This run uses the ASAP7 PDK with modified .lib files. The gates' delay, capacitance and power values were changed, so the results differ from those of the original ASAP7. The other PDK files (.lef, .gds, wire RC) are unchanged.

$ cat src/rtl/counter_ctrl.sv
// Command-driven initiator for the loadable up/down counter: loads a start value, counts N steps, tracks OUT.
// Optional COUNTER_CHECK_EN adds an OUT input and a sticky MISMATCH flag comparing OUT against EXP_OUT.
module counter_ctrl #(
   parameter int N      = 8,
   parameter int STEP_W = 8
) (
   input  logic              CLK,
   input  logic              RST,
   input  logic              CMD_VALID,
   output logic              CMD_READY,
   input  logic [N-1:0]      CMD_START,
   input  logic [STEP_W-1:0] CMD_STEPS,
   input  logic              CMD_DIR,
   output logic [N-1:0]      DATA_IN,
   output logic              LOAD,
   output logic              E,
   output logic              D,
   output logic [N-1:0]      EXP_OUT,
   output logic              BUSY,
   output logic              DONE
`ifdef COUNTER_CHECK_EN
   ,
   input  logic [N-1:0]      OUT,
   output logic              MISMATCH
`endif
);

   typedef enum logic [1:0] {S_IDLE, S_LOAD, S_COUNT, S_FIN} state_t;

   localparam logic [N-1:0]      ONE_N    = {{(N-1){1'b0}}, 1'b1};
   localparam logic [STEP_W-1:0] ONE_STEP = {{(STEP_W-1){1'b0}}, 1'b1};
   localparam logic [STEP_W-1:0] ZERO_STEP = '0;

   state_t            state;
   state_t            state_nxt;
   logic [STEP_W-1:0] remaining;
   logic              dir;
   logic              accept;

   assign accept = CMD_VALID & CMD_READY;

   always_comb begin
      state_nxt = state;
      case (state)
         S_IDLE:  if (accept) state_nxt = S_LOAD;
         S_LOAD:  state_nxt = (remaining == ZERO_STEP) ? S_FIN : S_COUNT;
         S_COUNT: if (remaining == ONE_STEP) state_nxt = S_FIN;
         S_FIN:   state_nxt = S_IDLE;
         default: state_nxt = S_IDLE;
      endcase
   end

   always_ff @(posedge CLK or posedge RST) begin
      if (RST) state <= S_IDLE;
      else     state <= state_nxt;
   end

   // Outputs are registered from the next state so they line up with the state they describe.
   always_ff @(posedge CLK or posedge RST) begin
      if (RST) begin
         CMD_READY <= 1'b0;
         LOAD      <= 1'b0;
         E         <= 1'b0;
         D         <= 1'b0;
         BUSY      <= 1'b0;
         DONE      <= 1'b0;
         DATA_IN   <= '0;
         EXP_OUT   <= '0;
         remaining <= '0;
         dir       <= 1'b0;
      end else begin
         CMD_READY <= (state_nxt == S_IDLE);
         LOAD      <= (state_nxt == S_LOAD);
         E         <= (state_nxt == S_COUNT);
         BUSY      <= (state_nxt != S_IDLE);
         DONE      <= (state_nxt == S_FIN);
         if (accept) begin
            DATA_IN   <= CMD_START;
            remaining <= CMD_STEPS;
            dir       <= CMD_DIR;
         end else if (state == S_COUNT) begin
            remaining <= remaining - ONE_STEP;
         end
         if (state_nxt == S_COUNT) D <= dir;
         // Mirror the counter: it sees the same registered LOAD/E/D on the same edge.
         if (LOAD)      EXP_OUT <= DATA_IN;
         else if (E)    EXP_OUT <= D ? (EXP_OUT - ONE_N) : (EXP_OUT + ONE_N);
      end
   end

`ifdef COUNTER_CHECK_EN
   logic armed;

   always_ff @(posedge CLK or posedge RST) begin
      if (RST) begin
         armed    <= 1'b0;
         MISMATCH <= 1'b0;
      end else begin
         if (LOAD) armed <= 1'b1;
         if (accept)                          MISMATCH <= 1'b0;
         else if (armed && (OUT != EXP_OUT))  MISMATCH <= 1'b1;
      end
   end
`endif

endmodule
$ cat config.mk
export PLATFORM = asap7
export DESIGN_NAME = counter_ctrl
export DESIGN_NICKNAME = d
export VERILOG_FILES = /design/src/rtl/counter_ctrl.sv
export SDC_FILE = /design/constraint.sdc
export NUM_CORES = 1
export LEC_CHECK = 0
export ABC_AREA = 0
export ABC_CLOCK_PERIOD_IN_PS = 1103
export BUFFER_PORTS_ARGS = -buffer_cell BUFx2_ASAP7_75t_R
export CORE_UTILIZATION = 49
export CORNER = TC
export DETAILED_ROUTE_END_ITERATION = 8
export PLACE_DENSITY = 0.7
export SYNTH_ARGS = -nofsm -noshare
export SYNTH_HDL_FRONTEND = slang
export SYNTH_SLANG_ARGS = --single-unit
export TC_NLDM_LIB_FILES = /design/modified/asap7sc7p5t_AO_RVT_TT_nldm_211120.lib /design/modified/asap7sc7p5t_INVBUF_RVT_TT_nldm_220122.lib /design/modified/asap7sc7p5t_OA_RVT_TT_nldm_211120.lib /design/modified/asap7sc7p5t_SIMPLE_RVT_TT_nldm_211120.lib /design/modified/asap7sc7p5t_SEQ_RVT_TT_nldm_220123.lib
$ cat constraint.sdc
# times in ps, capacitances in fF
create_clock -name CLK -period 1103 [get_ports CLK]
set_clock_uncertainty 20 [all_clocks]
set_input_delay 165.45 -clock CLK [delete_from_list [all_inputs] [get_ports CLK]]
set_output_delay 165.45 -clock CLK [all_outputs]
set_load 0.5 [all_outputs]
$ cat asap7_excerpts/config.mk
# Excerpt of asap7/config.mk
# A value set with ?= is a default, which the design's own settings replace.
export DONT_USE_CELLS          = *x1p*_ASAP7* *xp*_ASAP7*
export DONT_USE_CELLS          += SDF* ICG*
export MIN_ROUTING_LAYER       ?= M2
export MIN_CLK_ROUTING_LAYER   ?= M4
export MAX_ROUTING_LAYER       ?= M7
$ cat asap7_excerpts/tech.lef
# Excerpt of asap7/lef/asap7_tech_1x_201209.lef
LAYER M1
  TYPE ROUTING ;
  DIRECTION VERTICAL ;
  PITCH 0.036 ;
  WIDTH 0.018 ;
END M1
LAYER M2
  TYPE ROUTING ;
  DIRECTION HORIZONTAL ;
  WIDTH 0.018 ;
  PITCH 0.045 0.036 ;
END M2
LAYER M3
  TYPE ROUTING ;
  DIRECTION VERTICAL ;
  PITCH 0.036 ;
  WIDTH 0.018 ;
END M3
LAYER M4
  TYPE ROUTING ;
  DIRECTION HORIZONTAL ;
  PITCH 0.048 ;
  WIDTH 0.024 ;
END M4
LAYER M5
  TYPE ROUTING ;
  DIRECTION VERTICAL ;
  PITCH 0.048 ;
  WIDTH 0.024 ;
END M5
LAYER M6
  TYPE ROUTING ;
  DIRECTION HORIZONTAL ;
  PITCH 0.064 ;
  WIDTH 0.032 ;
END M6
LAYER M7
  TYPE ROUTING ;
  DIRECTION VERTICAL ;
  PITCH 0.064 ;
  WIDTH 0.032 ;
  TYPE ROUTING ;
  DIRECTION VERTICAL ;
END M7
# Excerpt of asap7/lef/asap7sc7p5t_28_R_1x_220121a.lef
SITE asap7sc7p5t
  CLASS CORE ;
  SIZE 0.054 BY 0.270 ;
END asap7sc7p5t
$ cat asap7_excerpts/setRC.tcl
# Excerpt of asap7/setRC.tcl
# Resistance in kohm and capacitance in fF, per um of wire. Final timing uses extracted values instead.
set_layer_rc -layer M2 -resistance 4.62311E-02 -capacitance 1.84542E-01
set_layer_rc -layer M3 -resistance 3.63251E-02 -capacitance 1.53955E-01
set_layer_rc -layer M4 -resistance 2.03083E-02 -capacitance 1.89434E-01
set_layer_rc -layer M5 -resistance 1.93005E-02 -capacitance 1.71593E-01
set_layer_rc -layer M6 -resistance 1.18619E-02 -capacitance 1.76146E-01
set_layer_rc -layer M7 -resistance 1.25311E-02 -capacitance 1.47030E-01
set_wire_rc -signal -resistance 3.23151E-02 -capacitance 1.73323E-01
set_wire_rc -clock -resistance 5.13971E-02 -capacitance 1.44549E-01
$ cat asap7_excerpts/modified/cells.lib
/* modified .lib (not the original values) */
/* Excerpt of the modified library that the flow read. Cells: for some kinds of gate, the type with
   the most instances after synthesis (run 1). Some cells of the worst setup path after synthesis
   (run 1) are included. Some of that path's arcs have their delay table, with only the index points
   near the path's slews and loads. Where several tables fit an arc's edges, the slowest sets its
   delay; tables that set no delay on this path are left out. Further tables are examples, with
   their first few index points only. All files have the units and conditions of the first. Other
   cells, attributes and tables are omitted. */
/* /design/modified/asap7sc7p5t_AO_RVT_TT_nldm_211120.lib (modified) */
library (asap7sc7p5t_AO_RVT_TT_nldm_211120) {
  delay_model : table_lookup;
  capacitive_load_unit (1,ff);
  leakage_power_unit : "1pW";
  time_unit : "1ps";
  voltage_unit : "1V";
  nom_voltage : 0.7;
  lu_table_template (delay_template_7x7_x1) {
    variable_1 : input_net_transition;
    variable_2 : total_output_net_capacitance;
  }
  power_lut_template (power_template_7x7_x1) {
    variable_1 : input_transition_time;
    variable_2 : total_output_net_capacitance;
  }
  cell (AO21x1_ASAP7_75t_R) {
    area : 0.08748;
    leakage_power () {
      value : 191.706;
    }
    pin (Y) {
      direction : output;
      function : "(A1 * A2) + (B)";
      timing () {
        related_pin : "A1";
        timing_sense : positive_unate;
        timing_type : combinational;
        cell_fall (delay_template_7x7_x1) {
          index_1 ("10, 20");
          index_2 ("0.72, 1.44");
          values ( \
            "21.1685, 24.2102", \
            "24.4273, 27.4572" \
          );
        }
      }
      internal_power () {
        related_pin : "B";
        when : "(!A1 * !A2)";
        rise_power (power_template_7x7_x1) {
          index_1 ("5, 10, 20");
          index_2 ("0.72, 1.44");
          values ( \
            "0.0970291, 0.100921", \
            "0.0930355, 0.0967075", \
            "0.0891226, 0.0922173" \
          );
        }
      }
    }
    pin (A1) {
      direction : input;
      capacitance : 0.43926;
    }
    pin (A2) {
      direction : input;
      capacitance : 0.450316;
    }
    pin (B) {
      direction : input;
      capacitance : 0.450882;
    }
  }
}
/* /design/modified/asap7sc7p5t_INVBUF_RVT_TT_nldm_220122.lib (modified) */
library (asap7sc7p5t_INVBUF_RVT_TT_nldm_211120) {
  lu_table_template (delay_template_7x7_x1) {
    variable_1 : input_net_transition;
    variable_2 : total_output_net_capacitance;
  }
  cell (BUFx2_ASAP7_75t_R) {
    area : 0.0729;
    leakage_power () {
      value : 190.996;
    }
    pin (Y) {
      direction : output;
      function : "A";
      timing () {
        related_pin : "A";
        timing_sense : positive_unate;
        timing_type : combinational;
        cell_rise (delay_template_7x7_x1) {
          index_1 ("5, 10, 20");
          index_2 ("1.44, 2.88, 5.76");
          values ( \
            "23.3092, 27.8728, 36.0964", \
            "25.756, 30.2237, 38.598", \
            "30.2025, 34.7004, 42.8877" \
          );
        }
      }
    }
    pin (A) {
      direction : input;
      capacitance : 0.470166;
    }
  }
  cell (INVx1_ASAP7_75t_R) {
    area : 0.04374;
    leakage_power () {
      value : 46.0429;
    }
    pin (Y) {
      direction : output;
      function : "!A";
      timing () {
        related_pin : "A";
        timing_sense : negative_unate;
        timing_type : combinational;
        cell_fall (delay_template_7x7_x1) {
          index_1 ("20, 40, 80, 160");
          index_2 ("0.72, 1.44, 2.88, 5.76");
          values ( \
            "12.6326, 16.7179, 23.0021, 34.6212", \
            "16.5862, 22.2782, 30.729, 43.8113", \
            "21.6969, 29.6474, 41.4957, 58.9281", \
            "28.1481, 39.0486, 55.4569, 79.6604" \
          );
        }
      }
    }
    pin (A) {
      direction : input;
      capacitance : 0.607529;
    }
  }
}
/* /design/modified/asap7sc7p5t_OA_RVT_TT_nldm_211120.lib (modified) */
library (asap7sc7p5t_OA_RVT_TT_nldm_211120) {
  lu_table_template (delay_template_7x7_x1) {
    variable_1 : input_net_transition;
    variable_2 : total_output_net_capacitance;
  }
  cell (OA21x2_ASAP7_75t_R) {
    area : 0.10206;
    leakage_power () {
      value : 200.939;
    }
    pin (Y) {
      direction : output;
      function : "(A1 * B) + (A2 * B)";
      timing () {
        related_pin : "A1";
        timing_sense : positive_unate;
        timing_type : combinational;
        cell_rise (delay_template_7x7_x1) {
          index_1 ("5, 10, 20");
          index_2 ("1.44, 2.88, 5.76");
          values ( \
            "21.0349, 24.7127, 31.0961", \
            "22.5516, 26.2269, 32.6024", \
            "25.8528, 29.4723, 35.859" \
          );
        }
      }
    }
    pin (A1) {
      direction : input;
      capacitance : 0.565778;
    }
    pin (A2) {
      direction : input;
      capacitance : 0.596589;
    }
    pin (B) {
      direction : input;
      capacitance : 0.584107;
    }
  }
}
/* /design/modified/asap7sc7p5t_SIMPLE_RVT_TT_nldm_211120.lib (modified) */
library (asap7sc7p5t_SIMPLE_RVT_TT_nldm_211120) {
  lu_table_template (delay_template_7x7_x1) {
    variable_1 : input_net_transition;
    variable_2 : total_output_net_capacitance;
  }
  power_lut_template (power_template_7x7_x1) {
    variable_1 : input_transition_time;
    variable_2 : total_output_net_capacitance;
  }
  cell (AND3x1_ASAP7_75t_R) {
    area : 0.08748;
    leakage_power () {
      value : 107.813;
    }
    pin (Y) {
      direction : output;
      function : "(A * B * C)";
      timing () {
        related_pin : "A";
        timing_sense : positive_unate;
        timing_type : combinational;
        cell_rise (delay_template_7x7_x1) {
          index_1 ("5, 10");
          index_2 ("0.72, 1.44, 2.88");
          values ( \
            "34.8261, 40.8401, 51.1252", \
            "36.8864, 42.9756, 53.1426" \
          );
        }
      }
    }
    pin (A) {
      direction : input;
      capacitance : 0.477702;
    }
    pin (B) {
      direction : input;
      capacitance : 0.447942;
    }
    pin (C) {
      direction : input;
      capacitance : 0.447355;
    }
  }
  cell (FAx1_ASAP7_75t_R) {
    area : 0.20412;
    leakage_power () {
      value : 201.58;
    }
    pin (CON) {
      direction : output;
      function : "(!A * !B) + (!A * !CI) + (!B * !CI)";
      timing () {
        related_pin : "B";
        timing_sense : negative_unate;
        timing_type : combinational;
        when : "(!A * CI)";
        cell_rise (delay_template_7x7_x1) {
          index_1 ("40, 80");
          index_2 ("1.44, 2.88");
          values ( \
            "58.7006, 76.6441", \
            "76.5939, 97.6063" \
          );
        }
      }
    }
    pin (SN) {
      direction : output;
      function : "(A * B * !CI) + (A * !B * CI) + (!A * B * CI) + (!A * !B * !CI)";
    }
    pin (A) {
      direction : input;
      capacitance : 1.97312;
    }
    pin (B) {
      direction : input;
      capacitance : 2.15645;
    }
    pin (CI) {
      direction : input;
      capacitance : 1.61402;
    }
  }
  cell (NAND2x1_ASAP7_75t_R) {
    area : 0.08748;
    leakage_power () {
      value : 134.116;
    }
    pin (Y) {
      direction : output;
      function : "(!A) + (!B)";
      timing () {
        related_pin : "A";
        timing_sense : negative_unate;
        timing_type : combinational;
        cell_rise (delay_template_7x7_x1) {
          index_1 ("5, 10");
          index_2 ("0.72, 1.44");
          values ( \
            "10.0658, 12.9411", \
            "11.7297, 14.6994" \
          );
        }
      }
    }
    pin (A) {
      direction : input;
      capacitance : 1.109;
    }
    pin (B) {
      direction : input;
      capacitance : 1.10917;
    }
  }
  cell (NOR2x1_ASAP7_75t_R) {
    area : 0.08748;
    leakage_power () {
      value : 155.919;
    }
    pin (Y) {
      direction : output;
      function : "(!A * !B)";
      timing () {
        related_pin : "A";
        timing_sense : negative_unate;
        timing_type : combinational;
        cell_rise (delay_template_7x7_x1) {
          index_1 ("5, 10");
          index_2 ("0.72, 1.44, 2.88");
          values ( \
            "12.7247, 16.5714, 24.1493", \
            "14.7862, 18.6633, 26.2806" \
          );
        }
      }
    }
    pin (A) {
      direction : input;
      capacitance : 0.771047;
    }
    pin (B) {
      direction : input;
      capacitance : 0.783229;
    }
  }
  cell (OR4x1_ASAP7_75t_R) {
    area : 0.10206;
    leakage_power () {
      value : 96.8213;
    }
    pin (Y) {
      direction : output;
      function : "(A) + (B) + (C) + (D)";
    }
    pin (A) {
      direction : input;
      capacitance : 0.590213;
    }
    pin (B) {
      direction : input;
      capacitance : 0.546336;
    }
    pin (C) {
      direction : input;
      capacitance : 0.542299;
    }
    pin (D) {
      direction : input;
      capacitance : 0.56156;
    }
  }
  cell (OR5x1_ASAP7_75t_R) {
    area : 0.11664;
    pin (Y) {
      direction : output;
      function : "(A) + (B) + (C) + (D) + (E)";
      timing () {
        related_pin : "D";
        timing_sense : positive_unate;
        timing_type : combinational;
        cell_fall (delay_template_7x7_x1) {
          index_1 ("20, 40");
          index_2 ("0.72, 1.44");
          values ( \
            "50.2391, 54.9912", \
            "53.9659, 58.7319" \
          );
        }
      }
    }
    pin (A) {
      direction : input;
      capacitance : 0.511494;
    }
    pin (B) {
      direction : input;
      capacitance : 0.46497;
    }
    pin (C) {
      direction : input;
      capacitance : 0.463326;
    }
    pin (D) {
      direction : input;
      capacitance : 0.46395;
    }
    pin (E) {
      direction : input;
      capacitance : 0.500885;
    }
  }
  cell (TIEHIx1_ASAP7_75t_R) {
    area : 0.04374;
    leakage_power () {
      value : 0.859296;
    }
    pin (H) {
      direction : output;
      function : "1";
    }
  }
  cell (XNOR2x2_ASAP7_75t_R) {
    area : 0.16038;
    leakage_power () {
      value : 290.941;
    }
    pin (Y) {
      direction : output;
      function : "(A * B) + (!A * !B)";
      timing () {
        related_pin : "B";
        timing_sense : negative_unate;
        timing_type : combinational;
        when : "!A";
        cell_rise (delay_template_7x7_x1) {
          index_1 ("10, 20");
          index_2 ("1.44, 2.88");
          values ( \
            "27.6558, 30.7066", \
            "30.4316, 33.5055" \
          );
        }
      }
      internal_power () {
        related_pin : "B";
        when : "!A";
        rise_power (power_template_7x7_x1) {
          index_1 ("5, 10, 20");
          index_2 ("1.44, 2.88");
          values ( \
            "0.533763, 0.542307", \
            "0.529448, 0.537637", \
            "0.523093, 0.531282" \
          );
        }
      }
    }
    pin (A) {
      direction : input;
      capacitance : 0.748944;
    }
    pin (B) {
      direction : input;
      capacitance : 0.724068;
    }
  }
}
/* /design/modified/asap7sc7p5t_SEQ_RVT_TT_nldm_220123.lib (modified) */
library (asap7sc7p5t_SEQ_RVT_TT_nldm_220123) {
  lu_table_template (delay_template_7x7) {
    variable_1 : input_net_transition;
    variable_2 : total_output_net_capacitance;
  }
  power_lut_template (passive_power_template_7x1) {
    variable_1 : input_transition_time;
  }
  cell (DFFASRHQNx1_ASAP7_75t_R) {
    area : 0.37908;
    leakage_power () {
      value : 522.285;
    }
    pin (QN) {
      direction : output;
      function : "IQN";
      timing () {
        related_pin : "CLK";
        timing_sense : non_unate;
        timing_type : rising_edge;
        cell_rise (delay_template_7x7) {
          index_1 ("5, 10, 20");
          index_2 ("2.88, 5.76");
          values ( \
            "87.1021, 106.006", \
            "89.4187, 108.323", \
            "93.9258, 112.824" \
          );
        }
      }
    }
    pin (CLK) {
      direction : input;
      capacitance : 0.481415;
      internal_power () {
        when : "(!D * !RESETN * !SETN * !QN)";
        rise_power (passive_power_template_7x1) {
          index_1 ("5, 10, 20");
          values ( \
            "0.421882, 0.417291, 0.40958" \
          );
        }
      }
    }
    pin (D) {
      direction : input;
      capacitance : 0.584146;
    }
    pin (RESETN) {
      direction : input;
      capacitance : 0.769382;
    }
    pin (SETN) {
      direction : input;
      capacitance : 1.12263;
    }
    ff (IQN,IQNN) {
      clear : "!SETN";
      clocked_on : "CLK";
      next_state : "!D";
      preset : "!RESETN";
    }
  }
}
# results with the modified .lib
Word level (Yosys, flattened, before mapping)
Cells that the tools add are included.
{ "op_classes": {"n_reduce_logical": 6, "eq_ne": 7, "mux": 9, "bitwise": 1, "addsub": 3} }
{ "op_table": {"columns": ["operator", "count"], "rows": [
  ["8-bit 2-to-1 mux", 5],
  ["8-bit by 1-bit subtractor with 8-bit output, second input constant", 2],
  ["8-bit by 1-bit adder with 8-bit output, second input constant", 1],
  ["2-bit == test, second input constant", 4],
  ["8-bit by 1-bit == test with 1-bit output, second input constant", 1],
  ["8-bit logical NOT", 1],
  ["2-bit one-hot mux with 4 select lines", 1],
  ["2-bit nonzero test", 3],
  ["2-bit by 1-bit == test with 1-bit output, second input constant", 2],
  ["2-bit logical NOT", 2],
  ["2-bit 2-to-1 mux", 2],
  ["1-bit AND", 1],
  ["1-bit 2-to-1 mux", 1]
]} }
{ "word_totals": {"regBits": 33} }

Longest topological paths before layout
Gate-level depths: netlist (run 1).
{ "logic_depth": {"ltp_word": 4, "mapped_depth": 8, "depth_no_buf": 7} }

Worst setup path before layout (run 1)
Ideal clock, no wire load.
{ "synth_path": {"path_type": "reg2reg", "from": "register EXP_OUT[0]", "to": "register EXP_OUT[6]", "path_stages_with_launch": 8, "n_path_buf": 0, "setup_time_ps": 26.2, "synth_period_minus_slack_ps": 394.3, "setup_slack_ps": 708.7, "t_arrival_ps": 348.1, "cell_sequence": "DFFASRHQNx1 INVx1 FAx1 INVx1 OR5x1 AO21x1 XNOR2x2 AO21x1"} }
{ "synth_via": {"elab_chain_cells": 4, "elab_cells_between_ends": 5, "classes_between": "add/sub (2); mux (3)"} }
{ "synth_lines": {"columns": ["element", "line_no", "text"], "rows": [
  ["start: declaration", "18", "output logic [N-1:0] EXP_OUT,"],
  ["start signal: assignment", "87", "else if (E) EXP_OUT <= D ? (EXP_OUT - ONE_N) : (EXP_OUT + ONE_N);"],
  ["8-bit by 1-bit adder with 8-bit output / 8-bit by 1-bit subtractor with 8-bit output (equally long branches)", "87", null],
  ["8-bit 2-to-1 mux (*) (2 in series)", "87", null],
  ["8-bit 2-to-1 mux (*)", "86", "if (LOAD) EXP_OUT <= DATA_IN;"]
]} }
Mark *: on every way between the ends. The rest lies on a longest branch, timed or not. The select of a mux whose other input is x is not followed.
A chain may end at the register's enable or synchronous reset.

Worst setup path after layout (run 1)
{ "layout_path": {"from": "register LOAD", "to": "output LOAD"} }
{ "layout_rtl": {"columns": ["element", "line_no", "text"], "rows": [
  ["start: declaration", "15", "output logic LOAD,"],
  ["start signal: assignment", "73", "LOAD <= (state_nxt == S_LOAD);"]
]} }
No word-level cell between the ends.

The excerpt's cells in the synthesized netlist (run 1)
{ "synth_cells_by_type": {"columns": ["cell", "count", "area_um2"], "rows": [
  ["DFFASRHQNx1", 33, 12.510],
  ["AO21x1", 29, 2.537],
  ["INVx1", 26, 1.137],
  ["XNOR2x2", 13, 2.085],
  ["OA21x2", 12, 1.225],
  ["AND3x1", 12, 1.050],
  ["NAND2x1", 11, 0.962],
  ["NOR2x1", 9, 0.787],
  ["BUFx2", 9, 0.656],
  ["OR4x1", 4, 0.408],
  ["OR5x1", 3, 0.350],
  ["FAx1", 1, 0.204],
  ["TIEHIx1", 1, 0.044],
  ["other types (14)", 28, 3.076],
  ["all cells", 191, 27.031]
]} }

Slew, load and delay along the worst setup path after synthesis (run 1)
Ideal clock, no wire load.
{ "synth_path_start": {"path_type": "reg2reg", "launch_clock_arrival_ps": 0.0} }
{ "synth_arcs": {"columns": ["cell", "arc", "edge_in_out", "input_slew_ps", "output_load_fF", "arc_delay_ps", "out_arrival_ps"], "rows": [
  ["DFFASRHQNx1", "CLK->QN", "rise->rise", 0.0, 3.61, 89.6, 89.6],
  ["INVx1", "A->Y", "rise->fall", 60.9, 3.83, 41.4, 131.0],
  ["FAx1", "B->CON", "fall->rise", 48.0, 2.36, 74.1, 205.1],
  ["INVx1", "A->Y", "rise->fall", 101.6, 1.03, 27.2, 232.3],
  ["OR5x1", "D->Y", "fall->fall", 32.7, 0.43, 50.7, 283.0],
  ["AO21x1", "A1->Y", "fall->fall", 14.7, 0.64, 22.4, 305.3],
  ["XNOR2x2", "B->Y", "fall->rise", 10.4, 0.45, 25.7, 331.0],
  ["AO21x1", "A2->Y", "rise->rise", 8.0, 0.58, 17.1, 348.1]
]} }
{ "synth_path_end": {"t_arrival_ps": 348.1, "required_time_ps": 1056.8, "setup_slack_ps": 708.7} }

# results with the modified .lib
==> impl_metrics.py, run 1 <==
metrics = {
    "die": {
        "die_w_um": 9.43,
        "die_area_um2": 88.9,
        "core_um2": 53.9,
        "ios": 42,
        "initial_core_util_pct": 50.1,
        "rows": 27,
        "die_h_um": 9.43,
    },
    "final_layout": {
        "layout_common_cells": "46 x BUFx2, 33 x DFFASRHQNx1, 33 x TIEHIx1, 29 x AO21x1, 25 x INVx1",
        "fill_cells": 318,
        "seq_area_um2": 12.5,
        "n_antenna_cell": 0,
        "layoutNonFillerInstCount": 315,
        "multi_input_area_um2": 12.3,
        "area_growth_pct": 22.1,
        "drive_gt1_share_pct": 33.3,
        "final_common_cell": "BUFx2",
        "nNetsFinal": 281,
    },
    "place": {
        "dp.cells": 307,
        "port_buffers": 41,
        "gp_congestion": 0.550,
        "hpwl_um": 355,
    },
    "setup_path": {
        "crit_chain": "INVx1 > BUFx2",
        "cp.required_ps": 918,
        "cp-end-kind": "output port",
        "crit_slowest_cell": "DFFASRHQNx1",
        "critPathKind": "reg2out",
        "timing.critical_path.slowest_cell_delay_ps": 153,
        "path_buf_inv": 2,
        "cp_max_fo": 16,
        "cp_top_family": "flip-flops",
        "start_kind": "register",
        "worstPathArrival_ps": 301,
    },
    "route": {
        "vias": 1954,
        "drtAntennaViolNets": 0,
        "avgViaCountPerCell": 6.20,
        "wl_m4_um": 54,
        "drc": 0,
        "wl_m2_um": 191,
        "wl_m3_um": 217,
        "drt-wirelength-per-cell_um": 1.54,
        "finalWirelength_um": 485,
        "drtIter0Drc": 19,
        "first_pass_iters": 3,
    },
    "cts": {
        "ctsHtreeMaxLevel": 2,
        "path_clk_slew_ps": 43,
        "clockBufferDepth": 2,
        "ctsResizeCount": 0,
        "tritoncts": "built",
        "cts.sinks": 33,
        "root_buffer": "BUFx2",
        "cts_buffers": 5,
        "postCtsSetupRepairBufs": 0,
        "clock_latency_ps": 72,
        "cts_hold_buf": 0,
    },
    "global_routing": {
        "first_global_vias": 1786,
        "grt-busiest-layer": "M2",
        "grt_max_degree": 34,
        "overflow": 0,
        "use_m2_pct": 15.9,
        "grt_usage_pct": 7.03,
        "grtUsagem4_pct": 3.21,
        "grt_first_pass_wirelength_um": 798,
        "gr-usage-m3_pct": 12.6,
    },
    "run_status": {
        "status": "finished, final reports clean",
    },
    "sta": {
        "slew_viol_final": 0,
        "timing.fmax_ghz": 2.06,
        "min_period_ps": 486,
        "hold_violations": 0,
        "worstMarginPinSlew_ps": 183,
        "finalSetupTns_ps": 0,
        "rsz0062_at_grt": "no",
        "setup_violations": 0,
        "min_period_over_period_pct": 44.1,
        "slew_headroom_pct": 42.8,
    },
    "synth": {
        "synth.avg_cell_area_um2": 0.142,
        "yosysWarnings": 1,
        "synthArstFlopShare_pct": 100,
        "synth_cell_type_count": 27,
        "syn_inst": 191,
        "synth_top_area_share_pct": 46.3,
        "ys_ff_latch": 33,
        "synth_area_leaders": "DFFASRHQNx1 46%, AO21x1 9.4%, XNOR2x2 7.7%, OA21x2 4.5%, INVx1 4.2%",
        "netlist_area_um2": 27.0,
        "ys_seq_area_share_pct": 46.3,
        "synth_ff_type": "DFFASRHQNx1",
        "synth_area_leader_cell": "DFFASRHQNx1",
    },
    "pwr": {
        "leakage_nw": 29.8,
        "vdd_drop_max_mv": 1.43,
        "power.density_nw_per_um2": 8220,
        "p_total_uw": 271,
    },
    "worst_hold_path": {
        "hold_class": "reg2reg",
    },
    "run": {
        "maxCapViolCount": 0,
    },
}
-- final timing paths --
path	from	end	slack (ps)	cells after the start
min in group asynchronous	RST	remaining[1]	100	2
min	DATA_IN[5]	EXP_OUT[5]	65	2
max in group asynchronous	RST	remaining[5]	916	2
max reg2reg	D	EXP_OUT[6]	676	7
min reg2reg	DATA_IN[5]	EXP_OUT[5]	65	2
max	LOAD	LOAD	617	2
-- where the power goes --
group | total (mW) | internal, mW | switching [mW]
Sequential | 0.117 | 0.0965 | 0.0203
Combinational | 0.118 | 0.0769 | 0.0413
Clock | 0.0362 | 0.0239 | 0.0124
-- area by class of cell --
type                            count  area share (%)
Sequential cell                    33            37.9
Multi-Input combinational cell    118            37.3
Timing Repair Buffer               41            9.06
Tap cell                           54            4.77
Tie cell                           33            4.37
Inverter                           28            3.84
Clock buffer                        8            2.74
-- synthesized netlist by cell type, types with 2 or more instances --
master and instances:
AND2x2 4, AND3x1 12, AND4x1 4, AND5x1 6, AO21x1 29, BUFx2 9, DFFASRHQNx1 33, INVx1 26
INVx2 2, NAND2x1 11, NOR2x1 9, OA21x2 12, OR2x2 2, OR4x1 4, OR5x1 3, XNOR2x2 13
XOR2x2 2
-- layer usage --
layer,vias up,share of wire [%]
M3,121,45
M1,741,-
M6,0,0
M7,-,0
M5,0,4.5
M2,1071,39
M4,21,11
-- tightest hold or removal path: stages, from the launching register on --
cell         delay (ps)
DFFASRHQNx1          84
NOR2x1               15
AO21x1               19
-- state kept, by name, summed over array words and instances (netlist names) --
| signal | count |
|---|---|
| BUSY | 1 |
| CMD_READY | 1 |
| D | 1 |
| DATA_IN | 8 |
| DONE | 1 |
| E | 1 |
| EXP_OUT | 8 |
| LOAD | 1 |
| dir | 1 |
| remaining | 8 |
| state | 2 |
-- cells by family after synthesis --
family                   after synthesis  share of synthesized area (%)
XOR/XNOR                              15                           8.90
adder cells (fa/ha/maj)                1                          0.755
buffers and inverters                 39                           8.04
other                                  1                          0.162
flip-flops                            33                           46.3
AND/OR/NAND/NOR                       56                           19.5
AO/OA/AOI/OAI                         46                           16.3
-- stage by stage --
stage	hold WS, ps	cell area (um2)	worst slack, ps	util [%]
after floorplan	69.4	28.4	709	-
after CTS	65.9	33.0	617	61.2
after global placement	71.6	32.1	695	59.5
after detailed placement	71.5	32.1	682	59.5
after global routing	70.1	33.0	601	61.2
final	64.6	33.0	617	61.2
No activity file was read; power rests on OpenSTA's default activity.
==> run 2, diff against run 1 <==
--- a/config.mk
+++ b/config.mk
@@ -6,12 +6,12 @@
 export NUM_CORES = 1
 export LEC_CHECK = 0
 export ABC_AREA = 0
-export ABC_CLOCK_PERIOD_IN_PS = 1103
+export ABC_CLOCK_PERIOD_IN_PS = 420
 export BUFFER_PORTS_ARGS = -buffer_cell BUFx2_ASAP7_75t_R
 export CORE_UTILIZATION = 49
 export CORNER = TC
 export DETAILED_ROUTE_END_ITERATION = 8
-export PLACE_DENSITY = 0.7
+export PLACE_DENSITY = 0.73
 export SYNTH_ARGS = -nofsm -noshare
 export SYNTH_HDL_FRONTEND = slang
 export SYNTH_SLANG_ARGS = --single-unit
==> constraint.sdc (replaced) <==
# times in ps, capacitances in fF
create_clock -name CLK -period 420 [get_ports CLK]
set_clock_uncertainty 20 [all_clocks]
set_input_delay 63 -clock CLK [delete_from_list [all_inputs] [get_ports CLK]]
set_output_delay 63 -clock CLK [all_outputs]
set_load 0.5 [all_outputs]
# results with the modified .lib
==> run 2 against run 1 <==
Final area rose by 2.8%. Hold slack got worse by 61 ps. Non-clock buffer count rose by 16. Flip-flop and latch count did not move. Clock power rose by 77%. Critical path depth rose by 5. Sequential share of layout area fell by 1.0 points. Final cell count rose by 4.8%. Global-route usage rose by 0.16 points. Highest routed layer unchanged. Combinational power rose to 2.9 times the previous value. Die area did not move.
==> impl_metrics.py, run 2 (synthesis results as in run 1) <==
metrics = {
    "setup_path": {
        "path_buf_inv": 2,
        "cp-end-kind": "register",
        "r2r_start": "EXP_OUT[0]",
        "cp_top_family": "flip-flops",
        "crit_chain": "INVx1 > FAx1 > INVx1 > OR5x1 > AO21x1 > XNOR2x2 > AO21x1",
        "worstPathArrival_ps": 421,
        "timing.critical_path.slowest_cell_delay_ps": 88,
        "reg2reg_depth": 7,
        "critPathKind": "reg2reg",
        "cp_max_fo": 4,
        "start_kind": "register",
        "cp.required_ps": 456,
        "crit_slowest_cell": "DFFASRHQNx1",
        "regToRegSetupSlack_ps": 35,
        "r2r_end": "EXP_OUT[6]",
    },
    "sta": {
        "timing.fmax_ghz": 2.60,
        "timing.hold.ws_ps": 3.47,
        "slew_headroom_pct": 43.0,
        "finalSetupTns_ps": 0,
        "rsz0062_at_grt": "no",
        "min_period_over_period_pct": 91.7,
        "slew_viol_final": 0,
        "min_period_ps": 385,
        "worstMarginPinSlew_ps": 182,
        "hold_violations": 0,
        "setup_violations": 0,
    },
    "die": {
        "die_w_um": 9.43,
        "initial_core_util_pct": 50.1,
        "die_area_um2": 88.9,
        "core_um2": 53.9,
        "die_h_um": 9.43,
        "rows": 27,
        "ios": 42,
    },
    "run": {
        "maxCapViolCount": 0,
    },
    "route": {
        "drtAntennaViolNets": 0,
        "vias": 1980,
        "drtIter0Drc": 35,
        "drc": 0,
        "first_pass_iters": 4,
        "avgViaCountPerCell": 6.00,
        "drt-wirelength-per-cell_um": 1.46,
        "finalWirelength_um": 483,
    },
    "pwr": {
        "switching_power_uw": 192,
        "pwr-share-clk_pct": 9.1,
        "sw_frac_of_total_pct": 27.5,
        "internal_power_uw": 508,
        "power.density_nw_per_um2": 20600,
        "share_comb_of_total_power_pct": 48.8,
        "leakage_nw": 31.0,
        "seqPwrFrac_pct": 42.0,
        "vdd_drop_max_mv": 3.90,
    },
    "global_routing": {
        "overflow": 0,
        "grtUsagem4_pct": 2.70,
        "gr-usage-m3_pct": 12.9,
        "grt_max_degree": 34,
        "use_m2_pct": 16.9,
        "grt-busiest-layer": "M2",
        "grt_usage_pct": 7.19,
        "grt_first_pass_wirelength_um": 824,
        "first_global_vias": 1885,
    },
    "final_layout": {
        "reg_top3": "DATA_IN x8, EXP_OUT x8, remaining x8",
        "fin_util_pct": 62.9,
        "drive_gt1_share_pct": 37.0,
        "area_growth_pct": 25.5,
        "nNetsFinal": 297,
        "layout_common_cells": "56 x BUFx2, 33 x DFFASRHQNx1, 33 x TIEHIx1, 29 x AO21x1, 25 x INVx1",
        "n_antenna_cell": 0,
        "final_common_cell": "BUFx2",
    },
    "cts": {
        "root_buffer": "BUFx2",
        "clockBufferDepth": 2,
        "ctsResizeCount": 0,
        "clock_latency_ps": 70,
        "cts.sinks": 33,
        "tritoncts": "built",
        "cts_buffers": 5,
        "path_clk_slew_ps": 42,
        "ctsHtreeMaxLevel": 2,
    },
    "run_status": {
        "status": "finished, final reports clean",
    },
    "place": {
        "gp_congestion": 0.542,
        "hpwl_um": 361,
        "port_buffers": 41,
    },
    "worst_hold_path": {
        "hold_class": "in2async",
    },
}
## run 2: cell types whose count changed in the layout (fill, tap and decap cells not counted), sizes merged
| cell | previous run | this run |
|---|---|---|
| BUF | 49 | 64 |
## run 2: per-layer routing
| layer | wire, um | share of wire, % |
|---|---|---|
| M7 | 0 | 0 |
| M4 | 51 | 11 |
| M5 | 22 | 4.6 |
| M3 | 214 | 44 |
| M2 | 194 | 40 |
| M6 | 0 | 0 |
## run 2: worst reg2reg max path, stage delays in order, from the launching register on
cell and delay (ps):
DFFASRHQNx1 88, INVx1 33, FAx1 80, INVx1 30, OR5x1 52, AO21x1 24, XNOR2x2 27, AO21x1 17
## run 2: power by group through the flow
stage	clock, mW	combinational, mW	sequential [mW]
2_1_floorplan	0	0.273	0.295
3_3_place_gp	0	0.338	0.299
3_5_place_dp	0	0.340	0.300
4_1_cts	0.0655	0.343	0.294
5_1_grt	0.0677	0.359	0.297
6_report	0.0641	0.342	0.294
## run 2: cell type report
cell class	count	area [um2]
tie cells	33	1.44
multi-input cells	118	12.3
repair buffers	57	4.24
fillers	314	20.0
flip-flops and latches	33	12.5
clock buffers	7	0.583
well taps	54	1.57
inverters	28	1.27
## run 2: how the worst max path moves through the flow
stage                             to  depth (start not counted)  slack, ps       start
final                     EXP_OUT[6]                          7         35  EXP_OUT[0]
after global routing      EXP_OUT[6]                          7         22  EXP_OUT[0]
after CTS                 EXP_OUT[6]                          7         38  EXP_OUT[0]
after detailed placement  EXP_OUT[6]                          7         42  EXP_OUT[0]
after global placement    EXP_OUT[6]                          7         51  EXP_OUT[0]
after floorplan           EXP_OUT[6]                          7         26  EXP_OUT[0]
## run 2: per-stage QoR
| step | setup slack (ps) | instances | total power [mW] | cell area (um2) |
|---|---|---|---|---|
| 2_1_floorplan | 25.7 | 223 | 0.568 | 28.4 |
| 3_3_place_gp | 51.3 | 313 | 0.638 | 32.6 |
| 3_5_place_dp | 42.1 | 313 | 0.639 | 32.6 |
| 4_1_cts | 37.5 | 330 | 0.702 | 33.9 |
| 5_1_grt | 21.8 | 330 | 0.724 | 33.9 |
| 6_report | 34.9 | 330 | 0.700 | 33.9 |
## run 2: timing repair
action,4_1_cts,5_1_grt
setup buffers,0,0
endpoints found under the hold margin,10,0
hold buffers,10,0
==> run 3, diff against run 2 <==
--- a/config.mk
+++ b/config.mk
@@ -10,6 +10,8 @@
 export BUFFER_PORTS_ARGS = -buffer_cell BUFx2_ASAP7_75t_R
 export CORE_UTILIZATION = 49
 export CORNER = TC
+export CTS_BUF_LIST = BUFx2_ASAP7_75t_R
+export CTS_CLUSTER_DIAMETER = 10
 export DETAILED_ROUTE_END_ITERATION = 8
 export PLACE_DENSITY = 0.73
 export SYNTH_ARGS = -nofsm -noshare
# results with the modified .lib
==> run 3 against run 2 <==
Flip-flop and latch count is the same. Combinational power is essentially flat. Sequential share of layout area grew 0.095 points. Critical path depth is the same. Largest power group unchanged. Largest cell class unchanged. Register-to-register slack is essentially flat. Final area shrank 0.26%. First-iteration DRC count grew 43%.
==> impl_metrics.py, run 3 (synthesis results as in run 1) <==
metrics = {
    "run_status": {
        "status": "finished, final reports clean",
    },
    "die": {
        "initial_core_util_pct": 50.1,
        "die_h_um": 9.43,
        "rows": 27,
        "ios": 42,
        "die_w_um": 9.43,
        "die_area_um2": 88.9,
        "core_um2": 53.9,
    },
    "global_routing": {
        "overflow": 0,
        "first_global_vias": 1887,
        "grt_first_pass_wirelength_um": 827,
        "grt_max_degree": 34,
        "grt_usage_pct": 7.23,
    },
    "cts": {
        "root_buffer": "BUFx2",
        "ctsHtreeMaxLevel": 2,
        "clock_latency_ps": 71,
        "path_clk_slew_ps": 42,
        "clockBufferDepth": 2,
        "cts_buffers": 5,
        "tritoncts": "built",
        "cts.sinks": 33,
    },
    "pwr": {
        "internal_power_uw": 498,
        "switching_power_uw": 193,
        "leakage_nw": 30.8,
        "seqPwrFrac_pct": 42.6,
        "p_total_uw": 691,
        "power.density_nw_per_um2": 20400,
        "share_comb_of_total_power_pct": 49.5,
        "pwr-share-clk_pct": 7.9,
        "vdd_drop_max_mv": 3.88,
        "sw_frac_of_total_pct": 27.9,
    },
    "setup_path": {
        "critPathKind": "reg2reg",
        "path_buf_inv": 2,
        "reg2reg_depth": 7,
        "crit_chain": "INVx1 > FAx1 > INVx1 > OR5x1 > AO21x1 > XNOR2x2 > AO21x1",
        "crit_slowest_cell": "DFFASRHQNx1",
        "cp-end-kind": "register",
        "r2r_start": "EXP_OUT[0]",
        "start_kind": "register",
        "regToRegSetupSlack_ps": 35,
        "cp_top_family": "flip-flops",
        "timing.critical_path.slowest_cell_delay_ps": 88,
        "r2r_end": "EXP_OUT[6]",
        "cp_max_fo": 4,
        "worstPathArrival_ps": 422,
        "cp.required_ps": 457,
    },
    "final_layout": {
        "n_antenna_cell": 0,
        "area_growth_pct": 25.2,
        "nNetsFinal": 297,
        "layout_common_cells": "57 x BUFx2, 33 x DFFASRHQNx1, 33 x TIEHIx1, 29 x AO21x1, 25 x INVx1",
        "reg_top3": "DATA_IN x8, EXP_OUT x8, remaining x8",
        "final_common_cell": "BUFx2",
        "drive_gt1_share_pct": 37.0,
    },
    "sta": {
        "setup_violations": 0,
        "worstMarginPinSlew_ps": 184,
        "min_period_over_period_pct": 91.7,
        "slew_headroom_pct": 42.6,
        "rsz0062_at_grt": "no",
        "hold_violations": 0,
        "timing.fmax_ghz": 2.60,
        "min_period_ps": 385,
        "slew_viol_final": 0,
        "finalSetupTns_ps": 0,
    },
    "route": {
        "drt-wirelength-per-cell_um": 1.46,
        "drtIter0Drc": 50,
        "drtAntennaViolNets": 0,
        "vias": 1960,
        "first_pass_iters": 4,
        "avgViaCountPerCell": 5.94,
        "drc": 0,
        "finalWirelength_um": 482,
    },
    "place": {
        "gp_congestion": 0.542,
        "hpwl_um": 361,
        "port_buffers": 41,
    },
    "run": {
        "maxCapViolCount": 0,
    },
    "worst_hold_path": {
        "hold_class": "in2async",
    },
}
-- run 3: cell types whose count changed in the layout (fill, tap and decap cells not counted), sizes merged --
cell,delta
BUF,-1
INV,+1
-- run 3: repair_timing --
item                      4_1_cts  5_1_grt
setup buffers                   0        0
resized for setup               0        0
hold endpoints to repair       10        0
hold buffers                   10        0
-- run 3: metrics by stage --
step	hold slack [ps]	std cells	setup WS, ps	util (%)	instance area, um2
after floorplan	50.5	223	25.7	-	28.4
after global placement	70.4	313	51.3	60.5	32.6
after detailed placement	71.5	313	42.1	60.5	32.6
after CTS	3.08	330	37.5	62.7	33.8
after global routing	1.76	330	21.8	62.7	33.8
final	2.55	330	34.9	62.7	33.8
-- run 3: power by group through the flow --
stage / sequential, mW / clock (mW) / combinational [mW]
6_report: 0.294 / 0.0548 / 0.342
5_1_grt: 0.297 / 0.0585 / 0.359
4_1_cts: 0.294 / 0.0561 / 0.343
3_5_place_dp: 0.300 / 0 / 0.340
3_3_place_gp: 0.299 / 0 / 0.338
2_1_floorplan: 0.295 / 0 / 0.273
-- run 3: layout make-up --
| cell class | count | area [um2] |
|---|---|---|
| Timing Repair Buffer | 57 | 4.24 |
| Tie cell | 33 | 1.44 |
| Multi-Input combinational cell | 118 | 12.3 |
| Sequential cell | 33 | 12.5 |
| Clock buffer | 6 | 0.437 |
| Tap cell | 54 | 1.57 |
| Inverter | 28 | 1.27 |
| Clock inverter | 1 | 0.0583 |
| Fill cell | 316 | 20.1 |
-- run 3: worst max path at each step --
| stage | startpoint | slack [ps] | cells after the start | endpoint |
|---|---|---|---|---|
| final | EXP_OUT[0] | 35 | 7 | EXP_OUT[6] |
| after global routing | EXP_OUT[0] | 22 | 7 | EXP_OUT[6] |
| after CTS | EXP_OUT[0] | 38 | 7 | EXP_OUT[6] |
| after detailed placement | EXP_OUT[0] | 42 | 7 | EXP_OUT[6] |
| after global placement | EXP_OUT[0] | 51 | 7 | EXP_OUT[6] |
| after floorplan | EXP_OUT[0] | 26 | 7 | EXP_OUT[6] |
-- run 3: worst register-to-register path: cells and delay by family, from the launching register on --
| family | cells | stage delay (ps) |
|---|---|---|
| flops | 1 | 88 |
| fa+ha+maj | 1 | 80 |
| buf+inv | 2 | 64 |
| simple gates | 1 | 52 |
| compound gates | 2 | 41 |
| xor+xnor | 1 | 27 |
-- run 3: metal layers --
metal / part of all wire [%] / vias to the layer above / wire length [um] / track usage (%)
M3: 45 / 123 / 215 / 12.9
M1: - / 772 / - / -
M4: 11 / 23 / 53 / 2.56
M6: 0 / 0 / 0 / 0
M5: 4.8 / 0 / 23 / 3.26
M2: 39 / 1042 / 190 / 16.9
M7: 0 / - / 0 / 0
